==> config.mk <==
export PLATFORM = ihp-sg13g2
export DESIGN_NAME = pc_branch_ctrl
export DESIGN_NICKNAME = d
export VERILOG_FILES = /design/src/rtl/pc_ctrl_pkg.sv /design/src/rtl/branch_target_table.sv /design/src/rtl/pc_branch_ctrl.sv
export SDC_FILE = /design/constraint.sdc
export NUM_CORES = 1
export LEC_CHECK = 0
export BUFFER_PORTS_ARGS = -buffer_cell sg13g2_buf_2
export CORE_ASPECT_RATIO = 0.6
export CORE_UTILIZATION = 45
export CTS_CLUSTER_SIZE = 4
export DETAILED_ROUTE_END_ITERATION = 10
export HOLD_SLACK_MARGIN = 0.03
export MAX_ROUTING_LAYER = Metal4
export PLACE_DENSITY = 0.67
export SLEW_MARGIN = 20
export SYNTH_ARGS = -nofsm -noshare
export SYNTH_HDL_FRONTEND = slang
export SYNTH_SLANG_ARGS = --single-unit
==> constraint.sdc <==
create_clock -name clk -period 3.3 [get_ports clk]
set_input_delay 0 -clock clk [delete_from_list [all_inputs] [get_ports clk]]
set_output_delay 0 -clock clk [all_outputs]
set_load 0.02 [all_outputs]
==> src/rtl/pc_ctrl_pkg.sv <==
// pc_ctrl_pkg: shared widths, FSM state encoding and preset branch targets
package pc_ctrl_pkg;
  localparam int PC_W = 10;
  localparam int IDX_W = 5;
  localparam int CNT_W = 16;
  typedef enum logic [1:0] {IDLE, LOAD, RUN, DONE} state_t;
  localparam logic [PC_W-1:0] DEFAULT_TARGETS [2**IDX_W] = '{
    0: 10'h040, 1: 10'h03D, 2: 10'h034, 3: 10'h053,
    4: 10'h053, 5: 10'h053, 6: 10'h04A, 7: 10'h065,
    default: '0
  };
endpackage

==> src/rtl/branch_target_table.sv <==
// branch_target_table: async-reset target register file, one write port, two read ports; BRANCH_TABLE_PRESET_EN presets entries from DEFAULT_TARGETS
module branch_target_table
  import pc_ctrl_pkg::*;
#(
  parameter int PW = PC_W,
  parameter int IW = IDX_W
) (
  input  logic          clk,
  input  logic          rst_n,
  input  logic          we,
  input  logic [IW-1:0] wr_idx,
  input  logic [PW-1:0] wr_data,
  input  logic [IW-1:0] rd_idx_a,
  output logic [PW-1:0] rd_data_a,
  input  logic [IW-1:0] rd_idx_b,
  output logic [PW-1:0] rd_data_b
);
  logic [PW-1:0] mem [2**IW];
  // reset to preset or zero contents; otherwise accept one write per edge
  always_ff @(posedge clk or negedge rst_n)
    if (!rst_n)
      for (int i = 0; i < 2**IW; i++)
`ifdef BRANCH_TABLE_PRESET_EN
        mem[i] <= DEFAULT_TARGETS[i];
`else
        mem[i] <= '0;
`endif
    else if (we)
      mem[wr_idx] <= wr_data;
  assign rd_data_a = mem[rd_idx_a];
  assign rd_data_b = mem[rd_idx_b];
endmodule

==> src/rtl/pc_branch_ctrl.sv <==
// pc_branch_ctrl: PC sequencer with runtime-loadable branch-target table (see branch_target_table for BRANCH_TABLE_PRESET_EN)
module pc_branch_ctrl
  import pc_ctrl_pkg::*;
#(
  parameter int PW = PC_W,
  parameter int IW = IDX_W,
  parameter int CW = CNT_W
) (
  input  logic          clk,
  input  logic          rst_n,
  input  logic          load_en,
  input  logic          start,
  input  logic          wr_valid,
  output logic          wr_ready,
  input  logic [IW-1:0] wr_idx,
  input  logic [PW-1:0] wr_target,
  input  logic          branch_en,
  input  logic [IW-1:0] branch_idx,
  input  logic          halt,
  input  logic          stall,
  output logic [PW-1:0] pc,
  output logic [PW-1:0] target,
  output logic          running,
  output logic          done,
  output logic [CW-1:0] cycles
);
  state_t state;
  logic [PW-1:0] br_tgt;
  assign wr_ready = state == LOAD;
  assign running = state == RUN;
  assign done = state == DONE;
  branch_target_table #(.PW(PW), .IW(IW)) u_tbl (
    .clk(clk),
    .rst_n(rst_n),
    .we(wr_valid && wr_ready),
    .wr_idx(wr_idx),
    .wr_data(wr_target),
    .rd_idx_a(branch_idx),
    .rd_data_a(br_tgt),
    .rd_idx_b(branch_idx),
    .rd_data_b(target)
  );
  // FSM with PC select (stall > halt > branch > increment) and saturating run counter
  always_ff @(posedge clk or negedge rst_n)
    if (!rst_n) begin
      state <= IDLE;
      pc <= '0;
      cycles <= '0;
    end else
      case (state)
        IDLE, DONE:
          if (load_en) state <= LOAD;
          else if (start) begin
            state <= RUN;
            pc <= '0;
            cycles <= '0;
          end
        LOAD:
          if (!load_en) state <= IDLE;
        RUN: begin
          cycles <= &cycles ? cycles : cycles + CW'(1);
          if (!stall) begin
            if (halt) state <= DONE;
            else pc <= branch_en ? br_tgt : pc + PW'(1);
          end
        end
        default: state <= IDLE;
      endcase
endmodule
==> qor.csv, run 1 <==
stage,metric,value,unit
run_status,outcome,"finished, violations left",
run_status,failed_checks,fanout limit,
clocking,numCtsBuffers,104,
critical_path,critPathSlowestCell,nor2_1,
clocking,cts.path.max_buffers,3,
worst_hold_path,min_path_type,primary input to register,
die,die_w,375,um
die,start_util,45.9,%
power_and_ir_drop,leakagePower,2270,nW
detailed_routing,dr_total_vias,11400,
finish,finish.instance_area,37000,um2
global_routing,grt_pass1_vias,12700,
logic_synthesis,ys_seq_elements,348,
clocking,cts_max_level,4,
global_routing,grt-ovfl-total,0,
critical_path,worstPathRequired,3.50,ns
logic_synthesis,yosysUniqueCellTypes,33,
power_and_ir_drop,power_per_cell_area,424,nW/um2
sta,worst_slew_pin_slew,0.692,ns
die,taps,0,
sta,setup_tns,0,ns
detailed_routing,firstDrtPassIters,4,
placed_design,dp_hpwl,49500,um
sta,slew-limit-headroom,72.4,%
global_routing,grt_max_degree,17,
die,die_h,239,um
sta,timing.fmax,481,MHz
global_routing,antenna_found_initial,0,
sta,final_hold_viol_count,0,
critical_path,worstPathArrival,2.28,ns
global_routing,grt_pass1_wl,98700,um
logic_synthesis,syn-cell-area,31200,um2
sta,fin_skew,0.0132,ns
clocking,clkSinkCount,348,
critical_path,crit_type,register to register,
critical_path,startpoint_type,register,
die,top_level_ports,67,
finish,final_common_cell,dfrbpq_1,
critical_path,crit_buf_inv,2,
sta,final.period_utilization,63.0,%
logic_synthesis,synth_fp_nets,1417,
logic_synthesis,syn_area_per_cell,22.5,um2
finish,final_cell_mix,"348 x dfrbpq_1, 344 x mux2_1, 186 x buf_1",
global_routing,track_usage,13.3,%
sta,hold_slack,0.118,ns
detailed_routing,drtIter0Drc,629,
sta,setup_viol,0,
placed_design,placed_area,31500,um2
detailed_routing,routedWlPerCell,41.0,um
die,core-area,68000,um2
clocking,cts_resized,0,
run,max_cap_violations,0,
detailed_routing,ant_nets,0,
finish,antennaDiodeCount,0,
logic_synthesis,yosys_warnings,1,
placed_design,gp_congestion,0.576,
sta,finalWorstPathRequiredPeriod,2.08,ns
sta,maxSlewViolCount,0,
detailed_routing,drc,0,
clocking,cts_tree,built,
finish,area_growth,18.4,%
die,row_count,53,
clocking,clk_pin_slew,0.02,ns
critical_path,path_max_fanout,8,
finish,fin_nets,1657,
detailed_routing,wl,67000,um
clocking,clk_latency,0.33,ns
sta,rsz0062_at_grt,no,
critical_path,cpLargestDelayFamily,simple AND/OR/NAND/NOR gates,
finish,drive_above_1_share,12.0,%
critical_path,path_cells,"inv_2, nor2_1, nand4_1, nor2_1, buf_1, mux2_1",
logic_synthesis,syn_inst,1389,
logic_synthesis,yosysSeqAreaShare,54.6,%
critical_path,slowest_delay,0.53,ns
clocking,ctsRootBufferMaster,buf_16,
sta,drv_fanout,1,
die,dieArea,89600,um2
power_and_ir_drop,peakVddDrop,0.00957,V
critical_path,worst_setup_path_end_kind,register,
placed_design,numPortBuffers,66,
detailed_routing,drt-vias-per-instance,7.00,
critical_path,crit_top_cell,nor2_1,
[worst paths after layout]
kind                                        startpoint                   endpoint  slack [ns]  cells after the start
worst max-delay path              state[0]$_DFFE_PN0P_  u_tbl.mem[41]$_DFFE_PN0P_        1.22                      6
worst min-delay path                         wr_idx[2]  u_tbl.mem[93]$_DFFE_PN0P_        0.12                      4
worst max register to register    state[0]$_DFFE_PN0P_  u_tbl.mem[41]$_DFFE_PN0P_        1.22                      6
worst min register to register  cycles[12]$_DFFE_PN0P_     cycles[12]$_DFFE_PN0P_        0.29                      2
max in group asynchronous                        rst_n  u_tbl.mem[27]$_DFFE_PN0P_        2.20                      5
min in group asynchronous                        rst_n          pc[2]$_DFFE_PN0P_        0.20                      2
[timing repair]
item / CTS / global route
hold buffers: 18 / 0
hold endpoints to repair: 53 / 0
setup buffers: 0 / 0
[cell families after synthesis]
| kind of cell | count (synthesis) | synth area share, % |
|---|---|---|
| flip-flops | 348 | 54.6 |
| multiplexers | 389 | 25.5 |
| AND/OR/NAND/NOR | 439 | 12.5 |
| AO/OA/AOI/OAI | 49 | 1.65 |
| XOR/XNOR | 1 | 0.0465 |
| buffers and inverters | 163 | 5.71 |
[tightest hold or removal path, delay by kind of cell]
kind / cells / cell delay [ns]
buf+inv: 1 / 0.08
mux: 1 / 0.10
simple gates: 2 / 0.19
[stage by stage]
| step | worst slack, ns | power, W | instances | utilization [%] |
|---|---|---|---|---|
| 2_1_floorplan | 2.03 | 0.00842 | 1389 | - |
| 3_3_place_gp | 1.38 | 0.00887 | 1505 | 46.4 |
| 3_5_place_dp | 1.26 | 0.00890 | 1505 | 46.4 |
| 4_1_cts | 1.25 | 0.0156 | 1636 | 54.4 |
| 5_1_grt | 1.08 | 0.0160 | 1636 | 54.4 |
| 6_report | 1.22 | 0.0157 | 1636 | 54.4 |
[layer usage]
metal   vias to the layer above  wire [um]  global-route usage [%]  part of all wire, %
Metal1                     5694          -                       -                    -
Metal5                        -          0                       -                    0
Metal2                     5593      28500                    18.4                   42
Metal3                      161      37800                    19.7                   56
Metal4                        0        817                       0                  1.2
[power breakdown]
group,internal (W),total (W),switching (W)
clock network,0.00495,0.00673,0.00178
logic,0.000827,0.00152,0.000695
registers,0.00704,0.00741,0.000372
[cell usage after synthesis (all sizes together)]
library cell	n	area, um2
nand2b	101	922
nand2	104	762
and3	3	38.1
or4	1	14.5
mux4	45	1710
nor3	11	99.8
nor2	45	356
a221oi	6	87.1
a22oi	4	43.4
a21oi	9	81.6
buf	140	1650
nand3b	6	76.2
a21o	8	102
nand3	103	934
or3	2	25.4
inv	23	129
mux2	344	6240
o21ai	22	200
and4	6	87.1
dfrbpq	348	17000
nor4	4	43.5
nand4	28	305
and2	12	109
or2	2	18.1
xor2	1	14.5
nor2b	11	99.8
[flip-flops by register name, indices dropped and copies added (netlist names)]
| name | count |
|---|---|
| cycles | 16 |
| u_tbl.mem | 320 |
| pc | 10 |
| state | 2 |
[cell type report]
cell class                      instances  area [um2]
Inverter                               23         129
Clock buffer                          113        5130
Timing Repair Buffer                  274        2280
Multi-Input combinational cell        878       12400
Fill cell                            3327       31000
Sequential cell                       348       17000
(Power assumes the default switching activity.)
==> run 2: changes to the inputs <==
Settings changed: PLACE_DENSITY 0.67 to 0.7.
Clock period 3.3 ns to 1.7 ns, I/O delays scaled along.
==> run 2 against run 1 <==
  * Utilization rose by 0.89 points
  * Wire length is 5.1% lower
  * Critical endpoint is now u_tbl.mem[305]$_DFFE_PN0P_
  * The run still ends with fanout limit unresolved
  * Combinational power increased by 93%
  * Hold slack got worse by 0.046 ns
  * Setup slack worse by 1.1 ns
  * Non-clock buffer count up 53
  * Critical path depth unchanged
  * Final area grew 1.6%
  * Sequential power is 94% higher
  * Clock power rose by 93%
  * Register-to-register slack lost 1.1 ns
==> qor.csv, run 2 (same netlist as run 1, synthesis figures left out) <==
stage,metric,value,unit
detailed_routing,dr_wl_metal3,33800,um
critical_path,critPathSlowestCell,nand3b_1,
power_and_ir_drop,power_per_cell_area,807,nW/um2
worst_hold_path,hold_path_depth,3,
power_and_ir_drop,peakVddDrop,0.00987,V
finish,reg_top3,"u_tbl.mem x320, cycles x16, pc x10",
critical_path,path_cells,"nand3b_1, nor2_2, nand2_2, nor2_1, buf_1, mux2_1",
global_routing,track_usage,12.7,%
clocking,clkSinkCount,348,
critical_path,worst-r2r-setup-slack,0.13,ns
clocking,cts_hold_buf,17,
sta,drv_fanout,1,
worst_hold_path,min_path_type,primary input to register,
detailed_routing,wl_metal4,1020,um
clocking,cts_setup_buffers,0,
clocking,ctsRootBufferMaster,buf_16,
sta,finalWorstPathRequiredPeriod,1.57,ns
power_and_ir_drop,net-switching-power,0.00543,W
detailed_routing,dr_total_vias,11500,
sta,final_hold_viol_count,0,
clocking,cts.path.max_buffers,3,
global_routing,antenna_found_initial,0,
finish,final_cell_mix,"348 x dfrbpq_1, 344 x mux2_1, 209 x buf_1",
global_routing,grt_pass1_wl,96000,um
critical_path,cpLargestDelayFamily,simple AND/OR/NAND/NOR gates,
worst_hold_path,min_to,u_tbl.mem[138]$_DFFE_PN0P_,
worst_hold_path,hold_start,wr_idx[1],
finish,drive_above_1_share,13.4,%
global_routing,grt-ovfl-total,0,
power_and_ir_drop,clock_power_share,43.0,%
sta,final.period_utilization,92.3,%
detailed_routing,ant_nets,0,
power_and_ir_drop,p_int,0.0249,W
finish,fin_nets,1710,
global_routing,grt_max_degree,17,
die,row_count,53,
detailed_routing,drt-vias-per-instance,6.82,
critical_path,worstPathRequired,1.90,ns
critical_path,path_max_fanout,6,
clocking,cts_resized,0,
clocking,cts_max_level,4,
power_and_ir_drop,p_seq_share,47.4,%
clocking,clk_latency,0.32,ns
critical_path,crit_type,register to register,
sta,maxSlewViolCount,0,
placed_design,gp_congestion,0.566,
finish,finalCoreUtilization,55.2,%
run,max_cap_violations,0,
critical_path,rr_endpoint,u_tbl.mem[305]$_DFFE_PN0P_,
critical_path,startpoint_type,register,
finish,final_common_cell,dfrbpq_1,
die,die_w,375,um
die,core-area,68000,um2
clocking,clk_pin_slew,0.02,ns
clocking,cts_tree,built,
sta,timing.fmax,637,MHz
finish,largest_reg_flops,320,
detailed_routing,wirelength_metal2,28900,um
global_routing,grt_pass1_vias,12700,
sta,rsz0062_at_grt,no,
placed_design,numPortBuffers,66,
detailed_routing,drc,0,
finish,area_growth,20.4,%
critical_path,worst_setup_path_end_kind,register,
power_and_ir_drop,p_sw_share,17.9,%
sta,setup_tns,0,ns
detailed_routing,drtIter0Drc,552,
sta,slew-limit-headroom,86.5,%
detailed_routing,wl,63600,um
finish,num-fill-cells,3293,
sta,fin_skew,0.00970,ns
sta,setup_viol,0,
die,top_level_ports,67,
run_status,outcome,"finished, violations left",
die,dieArea,89600,um2
die,die_h,239,um
detailed_routing,routedWlPerCell,37.7,um
power_and_ir_drop,leakagePower,2240,nW
die,taps,0,
run_status,failed_checks,fanout limit,
finish,regMostFlops,u_tbl.mem,
critical_path,crit_buf_inv,1,
finish,antennaDiodeCount,0,
detailed_routing,firstDrtPassIters,4,
critical_path,worstReg2RegStart,state[0]$_DFFE_PN0P_,
die,start_util,45.9,%
critical_path,reg2reg_depth,6,
sta,worst_slew_pin_slew,0.337,ns
power_and_ir_drop,comb_power_share,9.6,%
clocking,numCtsBuffers,104,
placed_design,dp_hpwl,47800,um
critical_path,slowest_delay,0.28,ns
critical_path,worstPathArrival,1.77,ns
## run 2: cell types whose count changed in the layout (fill, tap and decap cells not counted), sizes merged
cell,previous run,this run
dlygate4sd3,18,17
buf,369,423
## run 2: power groups by stage
stage	clock (W)	combinational, W	sequential (W)
finish	0.0130	0.00293	0.0144
global route	0.0134	0.00316	0.0145
CTS	0.0130	0.00292	0.0144
detailed placement	0	0.00286	0.0144
global placement	0	0.00278	0.0144
floorplan	0	0.00216	0.0142
## run 2: worst max-delay path by stage
stage                                startpoint                         end  slack [ns]  cells after the start
after global routing       state[0]$_DFFE_PN0P_  u_tbl.mem[114]$_DFFE_PN0P_        0.02                      6
after CTS                  state[0]$_DFFE_PN0P_  u_tbl.mem[114]$_DFFE_PN0P_        0.14                      6
after global placement     state[0]$_DFFE_PN0P_  u_tbl.mem[111]$_DFFE_PN0P_        0.19                      6
after floorplan           cycles[1]$_DFFE_PN0P_       cycles[7]$_DFFE_PN0P_        0.43                     10
final                      state[0]$_DFFE_PN0P_  u_tbl.mem[305]$_DFFE_PN0P_        0.13                      6
after detailed placement   state[0]$_DFFE_PN0P_  u_tbl.mem[113]$_DFFE_PN0P_        0.13                      6
## run 2: stage by stage
stage | instances | power (W) | setup WS [ns] | hold WS [ns] | instance area, um2
2_1_floorplan | 1389 | 0.0163 | 0.427 | 0.0738 | 31200
5_1_grt | 1689 | 0.0311 | 0.0240 | 0.0600 | 37600
4_1_cts | 1689 | 0.0303 | 0.139 | 0.0327 | 37600
6_report | 1689 | 0.0303 | 0.131 | 0.0718 | 37600
3_5_place_dp | 1559 | 0.0173 | 0.134 | 0.185 | 32200
3_3_place_gp | 1559 | 0.0172 | 0.186 | 0.180 | 32200
## run 2: cell type report
class	instances	area [um2]	area share [%]
Sequential cell	348	17000	45.4
Multi-Input combinational cell	878	12400	32.9
Clock buffer	113	5130	13.6
Timing Repair Buffer	327	2880	7.68
Inverter	23	129	0.343
## run 2: worst min-delay path: cells and delay by family
family | cells | cell delay, ns
mux | 1 | 0.12
simple gates | 1 | 0.11
buf+inv | 1 | 0.10
## run 2: per-layer routing
layer   track usage [%]  vias up  share of wire [%]
Metal4           0.0755        0                1.6
Metal3             17.8      176                 53
Metal1                -     5793                  -
Metal2             19.0     5543                 45
Metal5                -        -                  0
